<file path="src/rtl/bv_merge_ctrl_if.sv">
// Field-in / result-out bundle for the bit-vector merge stage.
// The slave modport is the merge controller; the master modport is the lookup/action side.
interface bv_merge_ctrl_if #(
  parameter int RULE_NUM  = 64,
  parameter int FIELD_NUM = 5,
  parameter int IDX_W     = 6
);
  logic [FIELD_NUM-1:0]          field_valid;
  logic [FIELD_NUM*RULE_NUM-1:0] field_bv;
  logic                          in_ready;
  logic                          bv_out_valid;
  logic [RULE_NUM-1:0]           bv_out;
  logic                          match_valid;
  logic                          match_hit;
  logic [IDX_W-1:0]              match_idx;
  logic                          out_ready;
  logic                          dup_err;

  modport slave (
    input  field_valid, field_bv, out_ready,
    output in_ready, bv_out_valid, bv_out, match_valid, match_hit, match_idx, dup_err
  );

  modport master (
    output field_valid, field_bv, out_ready,
    input  in_ready, bv_out_valid, bv_out, match_valid, match_hit, match_idx, dup_err
  );
endinterface

</file>
<file path="src/rtl/bv_merge_ctrl.sv">
// Bit-vector merge: ANDs per-field rule vectors as they arrive out of order, then
// scans the merged vector CHUNK bits per cycle for the lowest set rule index.
module bv_merge_ctrl #(
  parameter int RULE_NUM  = 64,
  parameter int FIELD_NUM = 5,
  parameter int CHUNK     = 16,
  parameter int IDX_W     = 6
) (
  input  logic           clk,
  input  logic           reset,
  bv_merge_ctrl_if.slave bus
);
  localparam int NCH = RULE_NUM / CHUNK;
  localparam int CW  = (NCH > 1) ? $clog2(NCH) : 1;
  localparam int LW  = (CHUNK > 1) ? $clog2(CHUNK) : 1;

  typedef enum logic [1:0] {IDLE, COLLECT, SEARCH, HOLD} state_e;

  state_e                r_state;
  logic [RULE_NUM-1:0]   r_acc;
  logic [FIELD_NUM-1:0]  r_mask;
  logic [CW-1:0]         r_chunk;
  logic                  r_vld;
  logic                  r_hit;
  logic [IDX_W-1:0]      r_idx;
  logic                  r_dup;

  logic                                 w_accept;
  logic [FIELD_NUM-1:0]                 w_new;
  logic [FIELD_NUM-1:0]                 w_mask_nxt;
  logic                                 w_dup_hit;
  logic [FIELD_NUM-1:0][RULE_NUM-1:0]   w_slice;
  logic [RULE_NUM-1:0]                  w_acc_nxt;
  logic [CHUNK-1:0]                     w_chunk;
  logic                                 w_any;
  logic [LW-1:0]                        w_lsb;
  logic [IDX_W-1:0]                     w_found_idx;

  assign w_accept   = (r_state == IDLE) || (r_state == COLLECT);
  assign w_new      = w_accept ? (bus.field_valid & ~r_mask) : '0;
  assign w_dup_hit  = w_accept && (|(bus.field_valid & r_mask));
  assign w_mask_nxt = r_mask | w_new;

  // Fields not newly arriving contribute all-ones so they drop out of the AND.
  for (genvar g = 0; g < FIELD_NUM; g++) begin : g_slice
    assign w_slice[g] = w_new[g] ? bus.field_bv[g*RULE_NUM +: RULE_NUM] : '1;
  end

  always_comb begin
    w_acc_nxt = r_acc;
    for (int i = 0; i < FIELD_NUM; i++) w_acc_nxt = w_acc_nxt & w_slice[i];
  end

  assign w_chunk = r_acc[r_chunk*CHUNK +: CHUNK];
  assign w_any   = |w_chunk;

  // Scan high to low so the lowest set bit wins.
  always_comb begin
    w_lsb = '0;
    for (int j = CHUNK-1; j >= 0; j--) begin
      if (w_chunk[j]) w_lsb = LW'(j);
    end
  end

  assign w_found_idx = IDX_W'(int'(r_chunk) * CHUNK) + IDX_W'(w_lsb);

  always_ff @(posedge clk or negedge reset) begin
    if (!reset) begin
      r_state <= IDLE;
      r_acc   <= '1;
      r_mask  <= '0;
      r_chunk <= '0;
      r_vld   <= 1'b0;
      r_hit   <= 1'b0;
      r_idx   <= '0;
      r_dup   <= 1'b0;
    end else begin
      case (r_state)
        IDLE, COLLECT: begin
          if (w_dup_hit) r_dup <= 1'b1;
          if (|w_new) begin
            r_acc  <= w_acc_nxt;
            r_mask <= w_mask_nxt;
            if (&w_mask_nxt) begin
              r_state <= SEARCH;
              r_chunk <= '0;
            end else begin
              r_state <= COLLECT;
            end
          end
        end
        SEARCH: begin
          if (w_any) begin
            r_idx   <= w_found_idx;
            r_hit   <= 1'b1;
            r_vld   <= 1'b1;
            r_state <= HOLD;
          end else if (r_chunk == CW'(NCH-1)) begin
            r_idx   <= '0;
            r_hit   <= 1'b0;
            r_vld   <= 1'b1;
            r_state <= HOLD;
          end else begin
            r_chunk <= r_chunk + 1'b1;
          end
        end
        HOLD: begin
          if (bus.out_ready) begin
            r_vld   <= 1'b0;
            r_acc   <= '1;
            r_mask  <= '0;
            r_chunk <= '0;
            r_state <= IDLE;
          end
        end
        default: r_state <= IDLE;
      endcase
    end
  end

  // Accumulator idles at all ones, so the visible vector is gated by valid.
  assign bus.in_ready     = w_accept;
  assign bus.bv_out_valid = r_vld;
  assign bus.match_valid  = r_vld;
  assign bus.bv_out       = r_vld ? r_acc : '0;
  assign bus.match_hit    = r_hit;
  assign bus.match_idx    = r_idx;
  assign bus.dup_err      = r_dup;
endmodule

</file>
<file path="src/flat_wrapper.sv">
// flat-port wrapper written by rule: the top's interface ports become plain ports
module bv_merge_ctrl_flat 
#(
  parameter int RULE_NUM  = 64,
  parameter int FIELD_NUM = 5,
  parameter int CHUNK     = 16,
  parameter int IDX_W     = 6
)
  (clk, reset, bus_field_valid, bus_field_bv, bus_out_ready, bus_in_ready, bus_bv_out_valid, bus_bv_out, bus_match_valid, bus_match_hit, bus_match_idx, bus_dup_err);
  bv_merge_ctrl_if #(.RULE_NUM(RULE_NUM), .FIELD_NUM(FIELD_NUM), .IDX_W(IDX_W)) bus_i ();
  input  logic clk;
  input  logic reset;
  input wire logic [$bits(bus_i.field_valid)-1:0] bus_field_valid;
  input wire logic [$bits(bus_i.field_bv)-1:0] bus_field_bv;
  input wire logic [$bits(bus_i.out_ready)-1:0] bus_out_ready;
  output wire logic [$bits(bus_i.in_ready)-1:0] bus_in_ready;
  output wire logic [$bits(bus_i.bv_out_valid)-1:0] bus_bv_out_valid;
  output wire logic [$bits(bus_i.bv_out)-1:0] bus_bv_out;
  output wire logic [$bits(bus_i.match_valid)-1:0] bus_match_valid;
  output wire logic [$bits(bus_i.match_hit)-1:0] bus_match_hit;
  output wire logic [$bits(bus_i.match_idx)-1:0] bus_match_idx;
  output wire logic [$bits(bus_i.dup_err)-1:0] bus_dup_err;
  assign bus_i.field_valid = bus_field_valid;
  assign bus_i.field_bv = bus_field_bv;
  assign bus_i.out_ready = bus_out_ready;
  assign bus_in_ready = bus_i.in_ready;
  assign bus_bv_out_valid = bus_i.bv_out_valid;
  assign bus_bv_out = bus_i.bv_out;
  assign bus_match_valid = bus_i.match_valid;
  assign bus_match_hit = bus_i.match_hit;
  assign bus_match_idx = bus_i.match_idx;
  assign bus_dup_err = bus_i.dup_err;
  bv_merge_ctrl #(.RULE_NUM(RULE_NUM), .FIELD_NUM(FIELD_NUM), .CHUNK(CHUNK), .IDX_W(IDX_W)) u_core (.clk(clk), .reset(reset), .bus(bus_i));
endmodule
</file>
<file path="config.mk">
export PLATFORM = ihp-sg13g2
export DESIGN_NAME = bv_merge_ctrl_flat
export DESIGN_NICKNAME = d
export VERILOG_FILES = /design/src/rtl/bv_merge_ctrl_if.sv /design/src/rtl/bv_merge_ctrl.sv /design/src/flat_wrapper.sv
export SDC_FILE = /design/constraint.sdc
export NUM_CORES = 1
export LEC_CHECK = 0
export BUFFER_PORTS_ARGS = -buffer_cell sg13g2_buf_2
export CAP_MARGIN = 20
export CORE_AREA = 25 25 214 170
export CTS_BUF_LIST = sg13g2_buf_4 sg13g2_buf_8
export DETAILED_ROUTE_END_ITERATION = 12
export DIE_AREA = 0 0 239 195
export HOLD_SLACK_MARGIN = 0.05
export PLACE_DENSITY = 0.84
export SKIP_CTS_REPAIR_TIMING = 1
export SYNTH_ARGS = -nofsm -noshare
export SYNTH_HDL_FRONTEND = slang
export SYNTH_SLANG_ARGS = --single-unit
</file>
<file path="constraint.sdc">
create_clock -name clk -period 4.5 [get_ports clk]
set_clock_uncertainty 0.2 [all_clocks]
set_input_delay 0.675 -clock clk [delete_from_list [all_inputs] [get_ports clk]]
set_output_delay 0.675 -clock clk [all_outputs]
set_load 0.01 [all_outputs]
</file>
# Word level (Yosys, flattened, before mapping)
# Cells that the tools add are included.
dict set report word_totals {
  ff_bits 82
  latch_bits 0
  ram_bits 0
  mem_bits_ro 0
  input_bits 328
  out_inout_bits 75
  word_cells 95
  mem_count 0
}
dict set report op_classes {
  n_addsub 2
  multipliers 0
  n_div 0
  order_cmp 0
  eq_ne 10
  n_shift 1
  mux 48
  n_bitwise 9
  n_reduce_logical 17
}
# operator n
set ops {}
lappend ops {{$mux W64} 8}
lappend ops {{$and A64 B64 Y64} 5}
lappend ops {{$pmux W64 S2} 1}
lappend ops {{$mux W4} 16}
lappend ops {{$shiftx A64 B7 Y16} 1}
lappend ops {{$mux W2} 9}
lappend ops {{$reduce_or A16 Y1} 1}
lappend ops {{$mux W5} 3}
lappend ops {{$mux W6} 2}
lappend ops {{$pmux W2 S3} 2}
lappend ops {{$and A5 B5 Y5} 2}
lappend ops {{$pmux W5 S2} 1}
lappend ops {{$reduce_and A5 Y1} 2}
lappend ops {{$reduce_or A5 Y1} 2}
lappend ops {{$reduce_and A3 Y1} 3}
lappend ops {{$add A6 B4 Y6} 1}
lappend ops {{$eq A2 B2 Y1 const B} 3}
lappend ops {{$ne A2 B2 Y1 const B} 3}
lappend ops {{$reduce_bool A2 Y1} 3}
lappend ops {{$mux W1} 5}
lappend ops {{$not A5 Y5} 1}
lappend ops {{$or A5 B5 Y5} 1}
lappend ops {{$ne A2 B1 Y1 const B} 2}
lappend ops {{$reduce_and A2 Y1} 2}
lappend ops {{8 further kinds} 8}

# Longest topological paths before layout
# Gate-level depths: netlist of the first run.
dict set report logic_depth {
  depth_word 19
  mapped_depth 9
  mapped_depth_nobuf 6
}

# Worst setup path after synthesis of the first run
# OpenSTA, ideal clock, no wires.
dict set report synth_path {
  path_kind {input -> register}
  startpoint {input port bus_field_valid[1]}
  endpoint {register u_core.r_acc[10]}
  arrival_time_ps 1382
  path_slack_ps 2794
  path_stages 7
  n_path_buf 2
  path_cell_list {nor2b_1 nand2_1 buf_1 buf_1 o21ai_1 nor4_1 nor2_1}
}
dict set report synth_via {
  elab_chain_len 9
  elab_cells_between_ends 12
}
# item line_no
set synth_rtl {}
lappend synth_rtl {{start: declaration} flat_wrapper.sv:13} ;# input wire logic [$bits(bus_i.field_valid)-1:0] bus_field_valid;
lappend synth_rtl {{$and A5 B5 Y5 (*)} bv_merge_ctrl.sv:40} ;# assign w_new = w_accept ? (bus.field_valid & ~r_mask) : '0;
lappend synth_rtl {{$mux W5 (*)} bv_merge_ctrl.sv:40}
lappend synth_rtl {{$mux W64} bv_merge_ctrl.sv:46} ;# assign w_slice[g] = w_new[g] ? bus.field_bv[g*RULE_NUM +: RULE_NUM] : '1;
lappend synth_rtl {{$and A64 B64 Y64 (4 in a row)} bv_merge_ctrl.sv:51} ;# for (int i = 0; i < FIELD_NUM; i++) w_acc_nxt = w_acc_nxt & w_slice[i];
lappend synth_rtl {{$mux W64} bv_merge_ctrl.sv:81} ;# if (|w_new) begin
lappend synth_rtl {{$pmux W64 S2} bv_merge_ctrl.sv:78} ;# case (r_state)
lappend synth_rtl {{end signal: assignment} bv_merge_ctrl.sv:82} ;# r_acc <= w_acc_nxt;
lappend synth_rtl {{end: declaration} bv_merge_ctrl.sv:20} ;# logic [RULE_NUM-1:0] r_acc;
# Mark *: on every way between the ends. The rest lies on a longest branch, timed or not. The select of a mux whose other input is x is not followed.
# A chain may end at the register's enable or synchronous reset.

# Final worst setup path of the first run
dict set report layout_path {
  startpoint {register u_core.r_vld (netlist: u_core.bus.bv_out_valid)}
  endpoint {output port bus_bv_out[27]}
}
dict set report layout_via {
  elab_chain_len 1
}
# item line_no
set layout_rtl {}
lappend layout_rtl {{start: declaration} bv_merge_ctrl.sv:23} ;# logic r_vld;
lappend layout_rtl {{start signal: assignment} bv_merge_ctrl.sv:73} ;# r_vld <= 1'b0;
lappend layout_rtl {{start signal: assignment} bv_merge_ctrl.sv:96} ;# r_vld <= 1'b1;
lappend layout_rtl {{start signal: assignment} bv_merge_ctrl.sv:101} ;# r_vld <= 1'b1;
lappend layout_rtl {{$mux W64} bv_merge_ctrl.sv:125} ;# assign bus.bv_out = r_vld ? r_acc : '0;
lappend layout_rtl {{end: declaration} flat_wrapper.sv:18} ;# output wire logic [$bits(bus_i.bv_out)-1:0] bus_bv_out;
# No other way between the ends.

==> metrics.yaml, run 1 <==
status: "finished, violations left"
violations: "max-fanout violations"
clk_pin_slew_ns: 0.03
yosys_warnings: 1
setup_viol: 0
rsz0062_at_grt: "no"
cts.path.max_buffers: 2
crit_path_top_delay_cell: "buf_1"
cp-end-kind: "output pin"
synth_area_um2: 10590
vias: 7242
drc_errors: 0
ir_drop_v: 0.004734
synth_cell_types: 27
core_area_um2: 26320
syn_area_per_cell_um2: 13.67
fmax_mhz: 412.1
cts.sinks: 82
worst_pin_slew_ns: 0.3395
antenna_found_initial: 0
grt_max_degree: 17
path_common_cell: "buf_1"
cts_buffers: 17
layout_commonest_cell: "buf_2"
crit_family: "buffers and inverters"
rows: 37
die_x_um: 239
start_kind: "flip-flop"
fin_area_um2: 14770
postRouteAntennaNets: 0
worstPathMaxFanout: 8
metal3_wirelength_mm: 21.02
ctsHtreeMaxLevel: 4
drv_slew: 0
area_growth_syn_to_layout_pct: 39.46
synth.area.top_cells: "dfrbpq_1 38%, nor2_1 14%, o21ai_1 12%"
initial_core_util: 0.4024
p_per_area_nw_per_um2: 253.9
wl_per_cell_um: 34.54
hold_viol: 0
vias_per_cell: 5.854
nFillCells: 1532
cp.required_ns: 3.62
ys_seq_area_frac: 0.3793
hpwl_mm: 37.89
postSynthCellCount: 775
taps: 0
criticalPathCategory: "reg -> out"
die_h_um: 195
cts_tree: "done"
overflow: 0
globalplace.congestion: 0.6241
clkLatencyLatePin_ns: 0.23
min_path_type: "reg -> reg"
final.period_utilization: 0.5393
cp.arrival_ns: 1.55
critPathMaxStageDelay_ns: 0.23
grt_pass1_wl_mm: 59.74
ioPinCount: 403
wl_metal2_mm: 20.09
top_layer: "Metal5"
drv_fanout: 1
wl_mm: 42.72
worst-path-buf-inv: 6
routed-wl-metal4_mm: 1.578
layout_common_cells: "402 x buf_2, 202 x nor2_1, 136 x o21ai_1"
final_layout_size_suffix_gt1_frac: 0.3395
post_dp_cell_area_um2: 14290
maxCapViolCount: 0
grt_usage: 0.1168
grt_pass1_vias: 7431
synth_top_area_share: 0.3793
fin_cells: 1237
p_leak_nw: 808.2
port_buffers: 402
synth_top_area_cell: "dfrbpq_1"
diodes: 0
min_period_ns: 2.427
nNetsFinal: 1553
die_area_um2: 46610
first_pass_iters: 5
drt-initial-drc-count: 553
yosys_register_bits: 82
path_cells: "inv_1 > buf_1 > buf_1 > buf_1 > buf_1 > nor2_1 > buf_2"
synth.net_count: 1103
cts_root_buf: "buf_8"
fin_setup_tns_ns: 0
slew_headroom: 0.8646
dp.cells: 1206
## sequential cells by signal, summed over array words and instances (netlist names)
signal                   cells
u_core.r_state               2
u_core.r_chunk               2
u_core.bus.match_hit         1
u_core.r_acc                64
u_core.r_mask                5
u_core.bus.match_idx         6
u_core.bus.dup_err           1
u_core.bus.bv_out_valid      1
## stage by stage
stage | setup WS [ns] | hold slack [ns] | power, W | utilization
final | 2.073 | 0.09486 | 0.003749 | 0.5612
after CTS | 2.065 | 0.08914 | 0.003752 | 0.5612
after detailed placement | 2.127 | 0.07862 | 0.003262 | 0.5431
after floorplan | 2.794 | 0.08820 | 0.002455 | -
after global placement | 2.212 | 0.08852 | 0.003227 | 0.5431
after global routing | 1.931 | 0.1005 | 0.003982 | 0.5612
## layer usage
layer	global-route usage	up-vias
Metal1	-	3655
Metal2	0.2601	3364
Metal3	0.2075	221
Metal4	0.004585	2
Metal5	0	-
## report_power, final
group	switching (W)	internal [W]	total (W)
sequential	0.000268	0.00146	0.00173
combinational	0.000860	0.000675	0.00153
clock	0.000202	0.000284	0.000487
total	0.00133	0.00242	0.00375
## layout make-up
type	count	area, um^2	area share
clock inverters	14	76.20	0.005160
multi-input cells	619	5908	0.4000
repair buffers	490	4286	0.2902
inverters	15	81.65	0.005528
clock buffers	17	401.0	0.02715
flip-flops and latches	82	4017	0.2720
## Yosys cell counts, drive strengths merged
cell type,instances
nor3,1
a21oi,11
nand2,15
nor4,65
a22oi,5
nand4,4
buf,59
nand2b,6
nand3,8
or2,128
and2,4
nor2,202
nor2b,5
mux2,4
dfrbpq,82
or4,1
and4,5
a21o,2
o21ai,136
inv,15
a221oi,1
mux4,16
## final timing paths
check | to | start | cells past startpoint | slack [ns]
setup / recovery | bus_bv_out[27] | u_core.bus.bv_out_valid | 7 | 2.07
hold / removal | u_core.bus.dup_err | u_core.bus.dup_err | 1 | 0.09
setup reg to reg | u_core.bus.match_idx[2] | u_core.r_chunk[1] | 7 | 2.27
hold reg to reg | u_core.bus.dup_err | u_core.bus.dup_err | 1 | 0.09
max in group asynchronous | u_core.r_acc[48] | reset | 5 | 2.70
min in group asynchronous | u_core.r_mask[2] | reset | 1 | 0.43
## cell families after synthesis
group                  Yosys count  share of synthesized area
AOI/OAI and AO/OA              155                     0.1353
and+or+nand+nor                444                     0.3581
DFF                             82                     0.3793
buffers and inverters           74                    0.06288
muxes                           20                    0.06442
## worst register-to-register path, delay by kind of cell, from the launching register on
| family | cells | stage delay (ns) |
|---|---|---|
| simple gates | 2 | 0.49 |
| buf+inv | 2 | 0.49 |
| mux | 2 | 0.49 |
| compound gates | 1 | 0.19 |
| flops | 1 | 0.26 |
No activity file was read; power rests on OpenSTA's default activity.
==> inputs of run 2 (changes only) <==
Settings changed: ABC_AREA set to 1, CORE_AREA 25 25 214 170 to 25 25 218 173, DIE_AREA 0 0 239 195 to 0 0 243 198, PLACE_DENSITY 0.84 to 0.83.
Clock period 4.5 ns to 2.3 ns, I/O delays scaled along.
==> run 2 against run 1 <==
  * Critical path depth up 7
  * The flow still finishes with violations (max-fanout violations)
  * Die area up 3.2%
  * Register-to-register slack worse by 2.1 ns
  * Final cell count up 14%
==> metrics.yaml, run 2 <==
die_h_um: 198  # was 195 um
fin_setup_tns_ns: 0  # unchanged
cts_buffers: 17  # unchanged
wl_per_cell_um: 32.24  # was 34.54 um
ir_drop_v: 0.007843  # was 0.004734 V
setup_slack_ns: 0.1763  # was 2.073 ns
port_buffers: 402  # unchanged
worstPathMaxFanout: 8  # unchanged
power_w: 0.007609  # was 0.003749 W
criticalPathCategory: "reg -> reg"  # was reg -> out
postRouteAntennaNets: 0  # unchanged
drt-initial-drc-count: 489  # was 553
setup_viol: 0  # unchanged
cp.required_ns: 2.19  # was 3.62 ns
yosys_warnings: 1  # unchanged
p_per_area_nw_per_um2: 495.6  # was 253.9 nW/um^2
hpwl_mm: 40.03  # was 37.89 mm
syn_area_per_cell_um2: 11.84  # was 13.67 um^2
synth.net_count: 1256  # was 1103
cp-end-kind: "flip-flop"  # was output pin
vias_per_cell: 5.689  # was 5.854
final.period_utilization: 0.9233
top_register: "u_core.r_acc"  # unchanged
initial_core_util: 0.3974  # was 0.4024
cts.path.max_buffers: 2  # unchanged
core_area_um2: 27650  # was 26320 um^2
die_x_um: 243  # was 239 um
synth_cell_types: 30  # was 27
post-synth-top-count-cell: "nor2_1"  # unchanged
synthTopCellsByCount: "301 x nor2_1, 100 x a21oi_1, 96 x inv_1"  # was 202 x nor2_1, 136 x o21ai_1, 128 x or2_1
p_leak_nw: 852.4  # was 808.2 nW
drv_fanout: 1  # unchanged
fin_cells: 1410  # was 1237
layout_commonest_cell: "buf_2"  # unchanged
layout_common_cells: "409 x buf_2, 301 x nor2_1, 110 x inv_1"  # was 402 x buf_2, 202 x nor2_1, 136 x o21ai_1
taps: 0  # unchanged
die_area_um2: 48110  # was 46610 um^2
first_pass_iters: 5  # unchanged
status: "finished, violations left"  # unchanged
synth_top_area_share: 0.3657  # was 0.3793
worst_pin_slew_ns: 0.3001  # was 0.3395 ns
start_kind: "flip-flop"  # unchanged
nFillCells: 1642  # was 1532
clk_pin_slew_ns: 0.03  # about the same
wl_mm: 45.45  # was 42.72 mm
area_growth_syn_to_layout_pct: 39.75  # was 39.46%
ys_seq_area_frac: 0.3657  # was 0.3793
maxCapViolCount: 0  # unchanged
postSynthCellCount: 928  # was 775
diodes: 0  # unchanged
nNetsFinal: 1726  # was 1553
dp.cells: 1379  # was 1206
slew_headroom: 0.8803  # was 0.8646
min_period_ns: 2.124
min_path_type: "reg -> reg"  # unchanged
synth_top_area_cell: "dfrbpq_1"  # unchanged
hold_viol: 0  # unchanged
drv_slew: 0  # unchanged
ioPinCount: 403  # unchanged
largest_reg_flops: 64  # unchanged
ctsHtreeMaxLevel: 4  # unchanged
antenna_found_initial: 0  # unchanged
cts_root_buf: "buf_8"  # unchanged
fmax_mhz: 470.9
clkLatencyLatePin_ns: 0.23  # about the same
rows: 38  # was 37
synth.area.top_cells: "dfrbpq_1 37%, nor2_1 20%, a21oi_1 8.3%"  # was dfrbpq_1 38%, nor2_1 14%, o21ai_1 12%
synth_area_um2: 10990  # was 10590 um^2
rsz0062_at_grt: "no"  # unchanged
drc_errors: 0  # unchanged
cp.arrival_ns: 2.02  # was 1.55 ns
synthFlopType: "dfrbpq_1"  # unchanged
grt_pass1_vias: 8142  # was 7431
cts_tree: "done"  # unchanged
violations: "max-fanout violations"  # unchanged
final_layout_size_suffix_gt1_frac: 0.3135  # was 0.3395
yosys_register_bits: 82  # unchanged
pre_cts_ws_ns: 0.1782  # was 2.127 ns
globalplace.congestion: 0.6405  # was 0.6241
grt_pass1_wl_mm: 63.50  # was 59.74 mm
cts.sinks: 82  # unchanged
grt_usage: 0.1207  # was 0.1168
grt_max_degree: 17  # unchanged
vias: 8022  # was 7242
overflow: 0  # unchanged
[run 2: critical path: stages (launching register included)]
cell	delay (ns)
dfrbpq_1	0.26
buf_1	0.18
nand2_2	0.09
buf_1	0.17
nor2_1	0.07
a221oi_1	0.13
and2_1	0.15
and2_2	0.12
nor2b_2	0.12
nand2_2	0.08
nor2_2	0.08
nor2_2	0.08
nor3_2	0.13
nand2_1	0.08
o21ai_1	0.05
[run 2: cell type report]
type	instances	area [um^2]	area share
sequential	82	4019	0.2618
multi-input combinational	689	5824	0.3793
inverter	100	589.7	0.03841
clock inverter	14	76.20	0.004963
clock buffer	17	401.0	0.02612
timing repair buffer	508	4443	0.2894
[run 2: final timing paths]
check,start,end,slack [ns],cells past startpoint
worst max-delay path,u_core.r_chunk[0],u_core.r_chunk[1],0.18,14
worst min-delay path,u_core.bus.dup_err,u_core.bus.dup_err,0.08,1
worst max register to register,u_core.r_chunk[0],u_core.r_chunk[1],0.18,14
worst min register to register,u_core.bus.dup_err,u_core.bus.dup_err,0.08,1
max in group asynchronous,reset,u_core.r_acc[8],1.18,3
min in group asynchronous,reset,u_core.r_acc[56],0.16,1
[run 2: logic make-up after synthesis]
group                  count (synthesis)  share of synthesized area
AND/OR/NAND/NOR                      507                     0.3718
flip-flops                            82                     0.3657
buffers and inverters                157                     0.1042
AO/OA/AOI/OAI                        182                     0.1584
[run 2: routing by layer]
metal | vias up | wire (um) | track usage
Metal2 | 3663 | 21060 | 0.2676
Metal1 | 4040 | - | -
Metal3 | 311 | 22480 | 0.2168
Metal5 | - | 27 | 0
Metal4 | 8 | 1882 | 0.003165
[run 2: where the power goes]
| group | switching, W | internal, W | total [W] |
|---|---|---|---|
| clock network | 0.000392 | 0.000556 | 0.000949 |
| logic | 0.00211 | 0.00133 | 0.00344 |
| registers | 0.000438 | 0.00278 | 0.00322 |
[run 2: metrics by stage]
step / instance area (um^2) / hold WS [ns] / util
2_1_floorplan: 10990 / 0.09106 / -
3_3_place_gp: 14870 / 0.07333 / 0.5380
3_5_place_dp: 14870 / 0.07601 / 0.5380
4_1_cts: 15350 / 0.09094 / 0.5553
5_1_grt: 15350 / 0.1094 / 0.5553
6_report: 15350 / 0.08340 / 0.5553
==> inputs of run 3 (changes only) <==
Settings changed: BUFFER_PORTS_ARGS -buffer_cell sg13g2_buf_2 to unset, CTS_BUF_LIST sg13g2_buf_4 sg13g2_buf_8 to sg13g2_buf_4, DONT_BUFFER_PORTS set to 1, PLACE_DENSITY 0.83 to 0.66.
==> run 3 against run 2 <==
  * The flow still finishes with violations (max-fanout violations)
  * Worst setup slack worse by 0.052 ns
  * Power down 8.0%
  * Cell area down 16%
  * Final cell count down 23%
  * Sequential power up 2%
  * Fmax down 2.4%
  * Global-route usage down 1.1 points
  * Via count down 12%
  * Critical path type unchanged
  * Largest power group is now registers
==> metrics.yaml, run 3 (synthesis gave the netlist of run 2 again) <==
status: "finished, violations left"  # unchanged
violations: "max-fanout violations"  # unchanged
final_util: 0.4655  # was 0.5553
final.period_utilization: 0.9459  # was 0.9233
post_dp_cell_area_um2: 11110  # was 14870 um^2
final_layout_size_suffix_gt1_frac: 0.04171  # was 0.3135
fin_area_um2: 12870  # was 15350 um^2
r2r_start: "u_core.r_state[1]"  # was u_core.r_chunk[0]
critPathMaxStageDelay_ns: 0.38  # was 0.26 ns
layout_common_cells: "301 x nor2_1, 110 x inv_1, 100 x a21oi_1"  # was 409 x buf_2, 301 x nor2_1, 110 x inv_1
diodes: 0  # unchanged
layout_commonest_cell: "nor2_1"  # was buf_2
vias: 7062  # was 8022
cts.path.max_buffers: 2  # unchanged
crit_path_top_delay_cell: "dlygate4sd3_1"  # was dfrbpq_1
worstHoldStart: "bus_field_bv[122]"  # was u_core.bus.dup_err
cp.arrival_ns: 2.15  # was 2.02 ns
antenna_found_initial: 0  # unchanged
clk_pin_slew_ns: 0.05  # was 0.03 ns
drv_fanout: 5  # was 1
holdPathStages: 3  # was 1
cts_tree: "done"  # unchanged
cts_buffers: 17  # unchanged
taps: 0  # unchanged
p_leak_nw: 977.8  # was 852.4 nW
cp-end-kind: "flip-flop"  # unchanged
cts.sinks: 82  # unchanged
globalplace.congestion: 0.6461  # was 0.6405
setup_viol: 0  # unchanged
reg2reg_depth: 11  # was 14
worstPathMaxFanout: 8  # unchanged
cts_root_buf: "buf_4"  # was buf_8
ioPinCount: 403  # unchanged
die_h_um: 198  # unchanged
ir_drop_v: 0.005924  # was 0.007843 V
clkLatencyLatePin_ns: 0.30  # was 0.23 ns
grt_usage: 0.1100  # was 0.1207
path_cells: "inv_1 > nand3_1 > buf_2 > buf_1 > inv_1 > buf_1 > nand2b_1 > o21ai_1 > nor4_1 > dlygate4sd3_1 > nor2_1"  # was buf_1 > nand2_2 > buf_1 > nor2_1 > a221oi_1 > and2_1 > and2_2 > nor2b_2 > nand2_2 > nor2_2 > nor2_2 > nor3_2 > nand2_1 > o21ai_1
nNetsFinal: 1395  # was 1726
fin_setup_tns_ns: 0  # unchanged
first_pass_iters: 5  # unchanged
grt_pass1_wl_mm: 56.91  # was 63.50 mm
area_growth_syn_to_layout_pct: 17.14  # was 39.75%
rrSetupSlack_ns: 0.12  # was 0.18 ns
reg2reg_to: "u_core.r_acc[48]"  # was u_core.r_chunk[1]
cp.required_ns: 2.28  # was 2.19 ns
core_area_um2: 27650  # unchanged
die_area_um2: 48110  # unchanged
min_period_ns: 2.176  # was 2.124 ns
port_buffers: 0  # was 402
min_path_type: "in -> reg"  # was reg -> reg
overflow: 0  # unchanged
worst_pin_slew_ns: 0.6837  # was 0.3001 ns
start_kind: "flip-flop"  # unchanged
slew_headroom: 0.7273  # was 0.8803
wl_mm: 43.72  # was 45.45 mm
grt_pass1_vias: 6712  # was 8142
drv_slew: 0  # unchanged
fmax_mhz: 459.7  # was 470.9 MHz
grt_max_degree: 83  # was 17
vias_per_cell: 6.545  # was 5.689
rows: 38  # unchanged
p_per_area_nw_per_um2: 543.9  # was 495.6 nW/um^2
largest_reg_flops: 64  # unchanged
hold_viol: 0  # unchanged
criticalPathCategory: "reg -> reg"  # unchanged
maxCapViolCount: 0  # unchanged
hpwl_mm: 35.94  # was 40.03 mm
initial_core_util: 0.3974  # unchanged
drc_errors: 0  # unchanged
hold_end: "u_core.r_acc[58]"  # was u_core.bus.dup_err
top_register: "u_core.r_acc"  # unchanged
ctsHtreeMaxLevel: 4  # unchanged
postRouteAntennaNets: 0  # unchanged
drt-initial-drc-count: 609  # was 489
wl_per_cell_um: 40.52  # was 32.24 um
die_x_um: 243  # unchanged
[run 3: metrics by stage]
stage	instances	hold slack [ns]	setup WS (ns)	power, W
global route	1079	0.04790	-0.02631	0.007490
floorplan	928	0.09106	0.6332	0.005121
detailed placement	960	0.1091	0.1533	0.006167
CTS	991	-0.01453	0.1230	0.006803
global placement	960	0.1086	0.2908	0.006137
finish	1079	0.03684	0.1245	0.007000
[run 3: how the worst max path moves through the flow]
stage | from | depth (start not counted) | slack, ns | end
4_1_cts | u_core.r_chunk[0] | 13 | 0.12 | u_core.r_chunk[1]
6_report | u_core.r_state[1] | 11 | 0.12 | u_core.r_acc[48]
3_3_place_gp | u_core.r_chunk[0] | 13 | 0.29 | u_core.r_chunk[0]
3_5_place_dp | u_core.r_chunk[0] | 13 | 0.15 | u_core.r_chunk[1]
2_1_floorplan | u_core.r_chunk[0] | 13 | 0.63 | u_core.r_chunk[1]
5_1_grt | u_core.r_state[1] | 11 | -0.03 | u_core.r_acc[48]
[run 3: routing by layer]
layer	track usage	wire (um)	vias to the layer above
Metal1	-	-	3378
Metal4	0	2136	8
Metal3	0.1986	21220	349
Metal5	0	47	-
Metal2	0.2455	20320	3327
[run 3: power breakdown]
part	total [W]	switching (W)	internal (W)
sequential	0.00327	0.000495	0.00278
clock	0.000637	0.000348	0.000288
combinational	0.00309	0.00195	0.00114
total	0.00700	0.00280	0.00420
[run 3: cell type report]
type / instances / area (um^2)
Fill cell: 1745 / 14780
Clock buffer: 17 / 246.8
Timing Repair Buffer: 177 / 2114
Sequential cell: 82 / 4019
Multi-Input combinational cell: 689 / 5824
Clock inverter: 14 / 76.20
Inverter: 100 / 589.7
[run 3: worst max-delay path: cells and delay by family, from the launching register on]
kind,cells,cell delay [ns]
AOI/OAI and AO/OA,1,0.08
and+or+nand+nor,4,0.37
buffers and inverters,6,1.18
DFF,1,0.22
